### config.mk
export PLATFORM = asap7
export DESIGN_NAME = adc_spi_responder_flat
export DESIGN_NICKNAME = d
export VERILOG_FILES = /design/src/rtl/adc_spi_responder_if.sv /design/src/rtl/adc_spi_responder.sv /design/src/flat_wrapper.sv
export SDC_FILE = /design/constraint.sdc
export NUM_CORES = 1
export LEC_CHECK = 0
export BUFFER_PORTS_ARGS = -buffer_cell BUFx4_ASAP7_75t_R
export CAP_MARGIN = 20
export CORE_MARGIN = 1
export CORE_UTILIZATION = 53
export CORNER = BC
export DETAILED_ROUTE_END_ITERATION = 8
export MAX_ROUTING_LAYER = M5
export PLACE_DENSITY = 0.85
export SYNTH_ARGS = -nofsm -noshare
export SYNTH_HDL_FRONTEND = slang
export SYNTH_SLANG_ARGS = --single-unit
### constraint.sdc
# times in ps, capacitances in fF
create_clock -name clk -period 280 [get_ports clk]
set_input_delay 14 -clock clk [delete_from_list [all_inputs] [get_ports clk]]
set_output_delay 14 -clock clk [all_outputs]
set_load 0.5 [all_outputs]
### src/rtl/adc_spi_responder_if.sv
// SPI-style link between the ADC reader master and the responder.
// convst/sck/sdi come from the master; sdo returns the result.
interface adc_spi_responder_if;
  logic convst;
  logic sck;
  logic sdi;
  logic sdo;

  modport master (
    output convst,
    output sck,
    output sdi,
    input  sdo
  );

  modport slave (
    input  convst,
    input  sck,
    input  sdi,
    output sdo
  );
endinterface

### src/rtl/adc_spi_responder.sv
// Slave-side model of a 12-bit 8-channel SPI ADC (LTC2308 protocol).
// Channel values come from fabric inputs; results shift out on sdo.
module adc_spi_responder #(
  parameter int         DW      = 12,
  parameter int         NCH     = 8,
  parameter int         TCONV   = 80,
  parameter logic [5:0] CFG_RST = 6'b100010
) (
  input  logic              clk,
  input  logic              rst,
  adc_spi_responder_if.slave spi,
  input  logic [NCH*DW-1:0] ch_data,
  output logic              busy,
  output logic [5:0]        cfg_word,
  output logic              frame_done
);

  localparam int CW = $clog2(TCONV);
  localparam int FW = $clog2(DW);

  typedef enum logic [1:0] {
    IDLE,
    CONV,
    READY,
    SHIFT
  } state_t;

  state_t state, state_n;

  logic [2:0]    cv_q, sk_q;
  logic [1:0]    sd_q;
  logic [CW-1:0] cnt, cnt_n;
  logic [DW-1:0] sr, sr_n;
  logic [FW-1:0] fcnt, fcnt_n;
  logic [2:0]    ccnt, ccnt_n;
  logic [4:0]    cfg_sr, cfg_sr_n;
  logic [5:0]    next_cfg, next_cfg_n;
  logic [5:0]    cfg_word_n;
  logic          done_n;

  logic          conv_rise, sck_rise, sck_fall, sdi_s;
  logic          start;
  logic [2:0]    ch_sel;
  logic [DW-1:0] sample;

  assign conv_rise = cv_q[1] & ~cv_q[2];
  assign sck_rise  = sk_q[1] & ~sk_q[2];
  assign sck_fall  = ~sk_q[1] & sk_q[2];
  assign sdi_s     = sd_q[1];

  // Channel index is {S1,S0,O/S}; sleep returns zero.
  assign ch_sel = {next_cfg[3], next_cfg[2], next_cfg[4]};
  assign sample = next_cfg[0] ? '0 : ch_data[int'(ch_sel)*DW +: DW];

  assign start   = conv_rise && (state != CONV);
  assign busy    = (state == CONV);
  assign spi.sdo = ((state == READY) || (state == SHIFT)) & sr[DW-1];

  always_ff @(posedge clk or negedge rst) begin
    if (!rst) begin
      cv_q       <= '0;
      sk_q       <= '0;
      sd_q       <= '0;
      state      <= IDLE;
      cnt        <= '0;
      sr         <= '0;
      fcnt       <= '0;
      ccnt       <= '0;
      cfg_sr     <= '0;
      next_cfg   <= CFG_RST;
      cfg_word   <= CFG_RST;
      frame_done <= 1'b0;
    end else begin
      cv_q       <= {cv_q[1:0], spi.convst};
      sk_q       <= {sk_q[1:0], spi.sck};
      sd_q       <= {sd_q[0], spi.sdi};
      state      <= state_n;
      cnt        <= cnt_n;
      sr         <= sr_n;
      fcnt       <= fcnt_n;
      ccnt       <= ccnt_n;
      cfg_sr     <= cfg_sr_n;
      next_cfg   <= next_cfg_n;
      cfg_word   <= cfg_word_n;
      frame_done <= done_n;
    end
  end

  always_comb begin
    state_n    = state;
    cnt_n      = cnt;
    sr_n       = sr;
    fcnt_n     = fcnt;
    ccnt_n     = ccnt;
    cfg_sr_n   = cfg_sr;
    next_cfg_n = next_cfg;
    cfg_word_n = cfg_word;
    done_n     = 1'b0;
    if (start) begin
      // A start wins over any sck edge in the same clk.
      state_n    = CONV;
      cfg_word_n = next_cfg;
      sr_n       = sample;
      cnt_n      = CW'(TCONV - 1);
      fcnt_n     = '0;
      ccnt_n     = '0;
    end else begin
      unique case (state)
        IDLE: state_n = IDLE;
        CONV: begin
          if (cnt == '0) begin
            state_n = READY;
          end else begin
            cnt_n = cnt - 1'b1;
          end
        end
        READY, SHIFT: begin
          if (sck_rise && (ccnt != 3'd6)) begin
            cfg_sr_n = {cfg_sr[3:0], sdi_s};
            ccnt_n   = ccnt + 1'b1;
            if (ccnt == 3'd5) begin
              next_cfg_n = {cfg_sr, sdi_s};
            end
          end
          if (sck_fall) begin
            if (fcnt == FW'(DW - 1)) begin
              state_n = IDLE;
              done_n  = 1'b1;
            end else begin
              state_n = SHIFT;
              sr_n    = {sr[DW-2:0], 1'b0};
              fcnt_n  = fcnt + 1'b1;
            end
          end
        end
        default: state_n = IDLE;
      endcase
    end
  end

endmodule

### src/flat_wrapper.sv
// flat-port wrapper written by rule: the top's interface ports become plain ports
module adc_spi_responder_flat 
#(
  parameter int         DW      = 12,
  parameter int         NCH     = 8,
  parameter int         TCONV   = 80,
  parameter logic [5:0] CFG_RST = 6'b100010
)
  (clk, rst, ch_data, busy, cfg_word, frame_done, spi_convst, spi_sck, spi_sdi, spi_sdo);
  adc_spi_responder_if spi_i ();
  input  logic clk;
  input  logic rst;
  input  logic [NCH*DW-1:0] ch_data;
  output logic busy;
  output logic [5:0] cfg_word;
  output logic frame_done;
  input wire logic [$bits(spi_i.convst)-1:0] spi_convst;
  input wire logic [$bits(spi_i.sck)-1:0] spi_sck;
  input wire logic [$bits(spi_i.sdi)-1:0] spi_sdi;
  output wire logic [$bits(spi_i.sdo)-1:0] spi_sdo;
  assign spi_i.convst = spi_convst;
  assign spi_i.sck = spi_sck;
  assign spi_i.sdi = spi_sdi;
  assign spi_sdo = spi_i.sdo;
  adc_spi_responder #(.DW(DW), .NCH(NCH), .TCONV(TCONV), .CFG_RST(CFG_RST)) u_core (.clk(clk), .rst(rst), .spi(spi_i), .ch_data(ch_data), .busy(busy), .cfg_word(cfg_word), .frame_done(frame_done));
endmodule
==> flow_summary.ini, run 1 <==
[final_layout]
nets = 640
fin_util_pct = 70.3
fillCellCount = 505
syn2layout_area_growth_pct = 29.9
drive_gt1_share_pct = 45.5
antenna_cells = 0

[worst_setup_path]
max_stage_delay_ps = 60
arrival_ps = 254
cp-end-kind = flip-flop
start_kind = flip-flop
cpMaxStageDelayCell = DFFASRHQNx1
crit_path_cell_trace = AND5x1 > AOI211x1 > AO21x1 > AO21x2 > AOI22x1
worstPathRequired_ps = 307
reg2reg_to = u_core.sr[6]$_DFFE_PN0P_
rrSetupSlack_ps = 53
rr_worst_depth = 5
r2r_start = u_core.cnt[1]$_DFFE_PN0P_
crit_type = flip-flop to flip-flop
cp_max_fo = 11

[timing]
hold_viol_final = 0
setup_tns_ps = 0
relSlewSlack_pct = 67.2
rsz0062_at_grt = no
final_max_slew_viol_count = 0
fin_crit_sh_pct = 81.1
layout_min_cycle_time_ps = 227
setup_viol = 0
skew_ps = 4.50
worst_pin_slew_ps = 105
fmax_mhz = 4410

[synthesis]
yosysTopAreaCellShare_pct = 39.8
synthFlopType = DFFASRHQNx1
synth_area_sq_um = 51.4
synth_comb_area_leader = compound AO/OA/AOI/OAI gates
ys_async_sr_fraction_pct = 100
yosys-top-cells-area = DFFASRHQNx1, OA211x2, NAND2x1
yosys.area.top_type = DFFASRHQNx1
synth-simple-area-share_pct = 20.6
ys_ff_latch = 54
synth_cell_types = 31
synthTopCellsByCount = DFFASRHQNx1, INVx1, NAND2x1, OA211x2, AND2x2
synth_xor_area_share_pct = 1.56
synth.most_common_cell = DFFASRHQNx1
ys_seq_area_share_pct = 39.8
synth_compound_area_share_pct = 28.5
yosys.area_share.adder_pct = 0
ys_warn_count = 1
synthesis.instances = 379
avgSynthCellArea_sq_um = 0.136

[routing]
wl_mm = 1.15
via_count = 4101
drt_iter0_drc = 114
vias_per_cell = 6.71
drt-pass1-iter-count = 6
drc = 0
antenna_left = 0
wire_per_inst_microns = 1.89

[clock_network]
clock_path_buffers = 2
cts_tree = built
ctsHoldBuffers = 13
ctsResizeCount = 0
cts.htree.levels = 2
clk_pin_slew_ps = 32
worstSkewPairLatency_ps = 42
cts_setup_buffers = 0
cts_made_buffers = 5
root_buffer = BUFx2
clkSinkCount = 54

[placement]
gp_congestion = 0.619
hpwl_microns = 902
portBuffers = 109

[die]
fp-row-count = 36
io_pins = 110
coreArea_sq_um = 95.0
start_util_pct = 54.1
die_x_microns = 11.8
dieArea_sq_um = 140
die_y_microns = 11.8

[grt]
grt_max_degree = 48
grt_usage_pct = 13.1
grt_pass1_wl_mm = 1.81
grt_pass1_vias = 3985
grt-ovfl-total = 0

[power_and_ir_drop]
ir_drop_v = 0.00745
p_per_area_nw_per_um2 = 21100
p_leak_nw = 35.9

[min_path]
holdPathStages = 4
hp-start = spi_sck
hold_class = input port to flip-flop
min_to = u_core.sk_q[0]$_DFF_PN0_

[status]
status = complete, no violations

[run]
maxCapViolations = 0
cells in the final DEF (no fill, tap or decap), types with 2 or more instances in the layout:
cell	netlist	final
XOR2x2	2	2
BUFx4	0	109
DFFASRHQNx1	54	54
NAND2x1	40	40
AND5x1	2	2
AOI211x1	13	13
OA21x2	24	24
AND2x2	25	25
NOR2x1	4	4
OR4x1	14	14
AND3x1	7	7
AOI21x1	8	8
OAI21x1	4	4
OR2x2	12	12
BUFx12	0	2
OA211x2	40	40
BUFx3	0	5
AO21x1	16	16
AOI22x1	13	13
OR3x1	6	6
BUFx2	23	18
AND4x1	4	4
INVx1	53	53
TIEHIx1	1	54
XNOR2x2	3	3
flip-flops by register name, summed over array words and instances, names as in the netlist:
register / cells
u_core.next_cfg: 6
u_core.ccnt: 3
u_core.sd_q: 2
u_core.sr: 12
u_core.cfg_sr: 5
u_core.fcnt: 4
u_core.cv_q: 3
u_core.state: 2
u_core.sk_q: 3
u_core.frame_done: 1
u_core.cfg_word: 6
u_core.cnt: 7
per-layer routing:
layer  wire (microns)  global-route usage (%)
M7                  0                       -
M3                559                    20.7
M5                135                    5.12
M4                 96                    2.50
M2                361                    20.9
M6                  0                       -
final cells by class:
class / count / area (sq um) / area share (%)
Clock buffer: 7 / 0.831 / 1.24
Inverter: 55 / 2.46 / 3.69
Multi-Input combinational cell: 242 / 26.0 / 39.0
Sequential cell: 54 / 20.5 / 30.7
Tap cell: 72 / 2.10 / 3.14
Tie cell: 54 / 2.36 / 3.54
Timing Repair Buffer: 127 / 12.5 / 18.7
critical path: cells and delay by family, from the launching register on:
family / cells / cell delay [ps]
flops: 1 / 60
simple gates: 1 / 36
compound gates: 4 / 113
report_power, final:
part,internal [mW],switching (mW)
Clock,0.0731,0.0863
Combinational,0.386,0.357
Sequential,0.406,0.0999
Total,0.865,0.543
metrics by stage:
stage / area, sq um / instances / worst slack (ps) / hold slack, ps / total power [mW]
detailed placement: 65.0 / 591 / 62.2 / 20.3 / 1.25
finish: 66.8 / 611 / 53.0 / 8.58 / 1.41
global placement: 65.0 / 591 / 64.7 / 20.3 / 1.24
global route: 66.8 / 611 / 46.7 / 7.31 / 1.46
CTS: 66.8 / 611 / 55.4 / 7.64 / 1.41
floorplan: 53.7 / 432 / 76.2 / -11.8 / 1.14
worst max path at each step:
stage,start,to,depth (start not counted)
2_1_floorplan,u_core.cnt[1]$_DFFE_PN0P_,u_core.sr[11]$_DFFE_PN0P_,6
3_3_place_gp,u_core.state[1]$_DFFE_PN0P_,u_core.next_cfg[5]$_DFFE_PN1P_,4
3_5_place_dp,u_core.cnt[1]$_DFFE_PN0P_,u_core.sr[6]$_DFFE_PN0P_,5
4_1_cts,u_core.state[1]$_DFFE_PN0P_,u_core.next_cfg[0]$_DFFE_PN0P_,4
5_1_grt,u_core.cnt[1]$_DFFE_PN0P_,u_core.sr[5]$_DFFE_PN0P_,5
6_report,u_core.cnt[1]$_DFFE_PN0P_,u_core.sr[6]$_DFFE_PN0P_,5
kinds of logic after synthesis:
family,Yosys count
xor gates and xnor gates,5
and+or+nand+nor,116
buffers and inverters,82
AOI/OAI and AO/OA,121
DFF,54
other,1
Note: power is estimated with default switching activity, not from simulation.
==> inputs of run 2 (changes only) <==
Settings changed: CORE_UTILIZATION 53 to 49, PLACE_DENSITY 0.85 to 0.83.
Clock period 280 ps to 200 ps, I/O delays scaled along.
==> flow_summary.ini, run 2 (synthesis gave the netlist of run 1 again) <==
[die]
io_pins = 110
coreArea_sq_um = 102
die_y_microns = 12.2
fp-row-count = 37
die_x_microns = 12.2
dieArea_sq_um = 150
start_util_pct = 50.4

[placement]
gp_congestion = 0.572
portBuffers = 109
hpwl_microns = 908
dpl-instance-area_sq_um = 66.2
preCtsSetupSlack_ps = -0.813

[worst_setup_path]
start_kind = flip-flop
rrSetupSlack_ps = 5
reg2reg_to = u_core.next_cfg[1]$_DFFE_PN1P_
r2r_start = u_core.cv_q[1]$_DFF_PN0_
critPathTopFamily = simple AND/OR/NAND/NOR gates
worstPathRequired_ps = 231
cpMaxStageDelayCell = DFFASRHQNx1
max_stage_delay_ps = 55
cp_max_fo = 9
crit_path_cell_trace = INVx2 > OA211x2 > OR3x1 > OR4x1 > AOI21x1
crit_buf_inv = 1
cp-end-kind = flip-flop
rr_worst_depth = 5
arrival_ps = 225
crit_type = flip-flop to flip-flop

[clock_network]
cts_made_buffers = 5
root_buffer = BUFx2
worstSkewPairLatency_ps = 45
clkSinkCount = 54
cts.htree.levels = 2
cts_tree = built
clock_path_buffers = 2
clk_pin_slew_ps = 38

[power_and_ir_drop]
p_leak_nw = 37.8
power_mw = 2.02
ir_drop_v = 0.0109
p_per_area_nw_per_um2 = 29400

[final_layout]
fillCellCount = 521
nets = 659
largest_register_ff_count = 12
stdcell_area_sq_um = 68.6
multiInputGateArea_sq_um = 26.2
drive_gt1_share_pct = 47.9
antenna_cells = 0
seqCellArea_sq_um = 20.5
final_cell_mix = BUFx4, DFFASRHQNx1, TIEHIx1
mostFrequentLayoutCell = BUFx4
syn2layout_area_growth_pct = 33.5
top_regs = u_core.sr (12), u_core.cnt (7)
top_register = u_core.sr

[timing]
worst_pin_slew_ps = 167
final_max_slew_viol_count = 0
layout_min_cycle_time_ps = 195
setup_ws_ps = 5.10
skew_ps = 5.34
relSlewSlack_pct = 47.7
fin_crit_sh_pct = 97.5
hold_viol_final = 0
rsz0062_at_grt = no
setup_viol = 0
fmax_mhz = 5130

[routing]
drc = 0
wire_per_inst_microns = 1.84
via_count = 4154
drt_iter0_drc = 78
antenna_left = 0
drt-pass1-iter-count = 3
vias_per_cell = 6.56
wl_mm = 1.16

[run]
maxCapViolations = 0

[grt]
grt_usage_pct = 12.3
grt_pass1_wl_mm = 1.85
grt-ovfl-total = 0
grt_max_degree = 51
grt_pass1_vias = 4044

[min_path]
hold_class = input port to flip-flop
min_to = u_core.cv_q[0]$_DFF_PN0_
holdPathStages = 4
hp-start = spi_convst

[status]
status = complete, no violations
run 2: power by group:
group | internal (mW) | total, mW | switching [mW]
combinational | 0.600 | 1.14 | 0.543
sequential | 0.569 | 0.688 | 0.119
clock | 0.0474 | 0.187 | 0.140
run 2: worst max-delay path by stage:
stage | start | end | slack, ps | cells after the start
after floorplan | u_core.cnt[1]$_DFFE_PN0P_ | u_core.sr[11]$_DFFE_PN0P_ | -1 | 6
final | u_core.cv_q[1]$_DFF_PN0_ | u_core.next_cfg[1]$_DFFE_PN1P_ | 5 | 5
after detailed placement | u_core.cnt[1]$_DFFE_PN0P_ | u_core.sr[10]$_DFFE_PN0P_ | -0.8 | 5
after CTS | u_core.cnt[3]$_DFFE_PN0P_ | u_core.sr[10]$_DFFE_PN0P_ | 0.8 | 5
after global routing | u_core.cv_q[1]$_DFF_PN0_ | u_core.next_cfg[0]$_DFFE_PN0P_ | 0.1 | 5
after global placement | u_core.cnt[1]$_DFFE_PN0P_ | u_core.sr[6]$_DFFE_PN0P_ | 3 | 5
run 2: tightest hold or removal path, delay by kind of cell:
family	cells	cell delay, ps
buf+inv	4	53
run 2: per-layer routing:
layer,track usage (%),vias to the layer above,wire [microns]
M1,-,1607,-
M2,19.7,2190,380
M3,18.8,257,552
M4,2.09,100,92
M5,6.05,0,139
M6,-,0,0
M7,-,-,0
run 2: stage by stage:
stage	hold WS (ps)	instances	setup TNS, ps	utilization (%)
global placement	16.3	605	0	64.9
global route	0.216	633	0	67.3
finish	1.93	633	0	67.3
detailed placement	16.3	605	-0.813	64.9
CTS	0.512	629	0	66.8
floorplan	-15.8	432	-13.7	-
run 2: layout make-up:
type / count / share of cell area [%]
Clock buffer: 5 / 0.531
Clock inverter: 3 / 0.404
Inverter: 55 / 3.61
Multi-Input combinational cell: 243 / 38.2
Sequential cell: 54 / 29.8
Tap cell: 74 / 3.15
Tie cell: 54 / 3.44
Timing Repair Buffer: 145 / 20.8
run 2: what timing repair did:
action                                 CTS  global route
setup buffers                            1             3
endpoints found under the hold margin   57             1
gates resized for setup                  2             3
cloned                                   0             1
pin swaps                                0             1
hold buffers                            15             1
setup endpoints to repair               11            14
==> inputs of run 3 (changes only) <==
Settings changed: ABC_AREA from default to 1, CORE_UTILIZATION 49 to 50.
==> flow_summary.ini, run 3 <==
[status]
status = complete, no violations

[routing]
dr_wl_m3_microns = 625
routed-wl-m4_microns = 90
drt-pass1-iter-count = 3
route.layer.m2.wl_microns = 409
via_count = 4404
drc = 0
wl_mm = 1.23
wire_per_inst_microns = 1.78
antenna_left = 0
vias_per_cell = 6.38
drt_iter0_drc = 102

[grt]
grt_pass1_vias = 4337
grt_usage_pct = 12.4
grt_max_degree = 51
grt_pass1_wl_mm = 2.04
grt-ovfl-total = 0

[power_and_ir_drop]
ir_drop_v = 0.00804
p_per_area_nw_per_um2 = 22100
p_leak_nw = 41.9
power_mw = 1.63

[final_layout]
top_register = u_core.sr
mostFrequentLayoutCell = BUFx4
drive_gt1_share_pct = 38.2
largest_register_ff_count = 12
final_cell_mix = BUFx4, OAI21x1, DFFASRHQNx1, TIEHIx1, INVx1
multiInputGateArea_sq_um = 31.0
nets = 713
top_regs = u_core.sr (12), u_core.cnt (7)
seqCellArea_sq_um = 20.5
fillCellCount = 587
syn2layout_area_growth_pct = 30.9
antenna_cells = 0
fin_util_pct = 66.3

[clock_network]
clkSinkCount = 54
clk_pin_slew_ps = 35
worstSkewPairLatency_ps = 43
cts.htree.levels = 2
cts_made_buffers = 5
cts_tree = built
clock_path_buffers = 2
root_buffer = BUFx2

[die]
dieArea_sq_um = 159
die_y_microns = 12.6
die_x_microns = 12.6
io_pins = 110
coreArea_sq_um = 111
fp-row-count = 39
start_util_pct = 50.7

[worst_setup_path]
arrival_ps = 221
crit_buf_inv = 1
cp_max_fo = 13
crit_top_cell = NOR2x1
critPathTopFamily = flip-flops
crit_path_cell_trace = NOR2x1 > AOI21x1 > NAND2x2 > BUFx3 > NOR2x1 > XOR2x2 > NOR2x1
start_kind = flip-flop
cp-end-kind = flip-flop
worstPathRequired_ps = 229
max_stage_delay_ps = 56
cpMaxStageDelayCell = DFFASRHQNx1
crit_type = flip-flop to flip-flop

[timing]
setup_tns_ps = 0
hold_viol_final = 0
final_max_slew_viol_count = 0
worst_pin_slew_ps = 166
fmax_mhz = 5210
layout_min_cycle_time_ps = 192
fin_crit_sh_pct = 95.9
setup_viol = 0
fin_hold_ws_ps = 1.26
skew_ps = 5.53
relSlewSlack_pct = 48.2

[synthesis]
ys_ff_latch = 54
yosys.area.top_type = DFFASRHQNx1
synth.most_common_cell = OAI21x1
synthTopCellsByCount = OAI21x1, DFFASRHQNx1, INVx1, OA21x2, AOI21x1
yosys-top-cells-area = DFFASRHQNx1, OAI21x1, AOI21x1
synth_area_sq_um = 56.5
synth_cell_types = 34
ys_seq_area_share_pct = 36.3
synthesis.instances = 428
yosysTopAreaCellShare_pct = 36.3
ys_async_sr_fraction_pct = 100
avgSynthCellArea_sq_um = 0.132
synthFlopType = DFFASRHQNx1
ys_warn_count = 1

[placement]
gp_congestion = 0.584
portBuffers = 109
hpwl_microns = 961

[min_path]
hold_class = input port to flip-flop

[run]
maxCapViolations = 0
==> run 3: per-stage QoR <==
step                      setup slack, ps  instance area (sq um)  instances
after floorplan                      22.5                   58.8        481
after global placement               12.6                   71.5        658
after detailed placement             8.04                   71.5        658
after CTS                            6.33                   73.5        685
after global routing              -0.0224                   73.9        690
final                                8.14                   73.9        690
==> run 3: kinds of logic (layout without fill, tap and decap cells) <==
| kind of cell | Yosys count | count (layout) | share of synthesized area [%] |
|---|---|---|---|
| compound gates | 179 | 179 | 35.2 |
| simple gates | 109 | 109 | 18.9 |
| buf+inv | 82 | 213 | 8.75 |
| flops | 54 | 54 | 36.3 |
| xor+xnor | 3 | 3 | 0.852 |
| other cells | 1 | 54 | 0.0775 |
==> run 3: power breakdown <==
group	internal (mW)	switching [mW]	total, mW
Clock	0.0442	0.124	0.168
Combinational	0.407	0.466	0.873
Sequential	0.505	0.0884	0.594
==> run 3: layout make-up <==
type | instances | share of cell area, %
tie cells | 54 | 3.20
multi-input cells | 291 | 42.0
repair buffers | 149 | 19.7
clock inverters | 1 | 0.118
well taps | 78 | 3.08
clock buffers | 6 | 0.592
inverters | 57 | 3.65
flip-flops and latches | 54 | 27.7
==> run 3: routing by layer <==
| layer | global-route usage [%] | part of all wire (%) | vias to the layer above |
|---|---|---|---|
| M1 | - | - | 1718 |
| M2 | 20.1 | 33 | 2342 |
| M3 | 19.5 | 51 | 258 |
| M4 | 1.97 | 7.3 | 86 |
| M5 | 5.02 | 8.5 | 0 |
| M6 | - | 0 | 0 |
| M7 | - | 0 | - |
==> run 3: worst paths after layout <==
check / start / cells past startpoint / slack, ps / endpoint
max: u_core.fcnt[1]$_DFFE_PN0P_ / 7 / 8 / u_core.fcnt[3]$_DFFE_PN0P_
min: ch_data[33] / 5 / 1 / u_core.sr[9]$_DFFE_PN0P_
max reg2reg: u_core.fcnt[1]$_DFFE_PN0P_ / 7 / 8 / u_core.fcnt[3]$_DFFE_PN0P_
min reg2reg: u_core.sk_q[0]$_DFF_PN0_ / 1 / 32 / u_core.sk_q[1]$_DFF_PN0_
max in group asynchronous: rst / 5 / 117 / u_core.ccnt[0]$_DFFE_PN0P_
min in group asynchronous: rst / 5 / 14 / u_core.next_cfg[5]$_DFFE_PN1P_
==> run 3: worst register-to-register path, stage by stage (launching register included) <==
cell and delay [ps]:
DFFASRHQNx1 56, NOR2x1 21, AOI21x1 21, NAND2x2 16
BUFx3 26, NOR2x1 12, XOR2x2 21, NOR2x1 7
==> run 3: timing repair <==
item	in CTS	in global routing
gates resized for setup	0	0
setup buffers	2	3
hold buffers	18	2
pin swaps	0	1
endpoints found under the hold margin	58	2
endpoints found under the setup margin	1	2
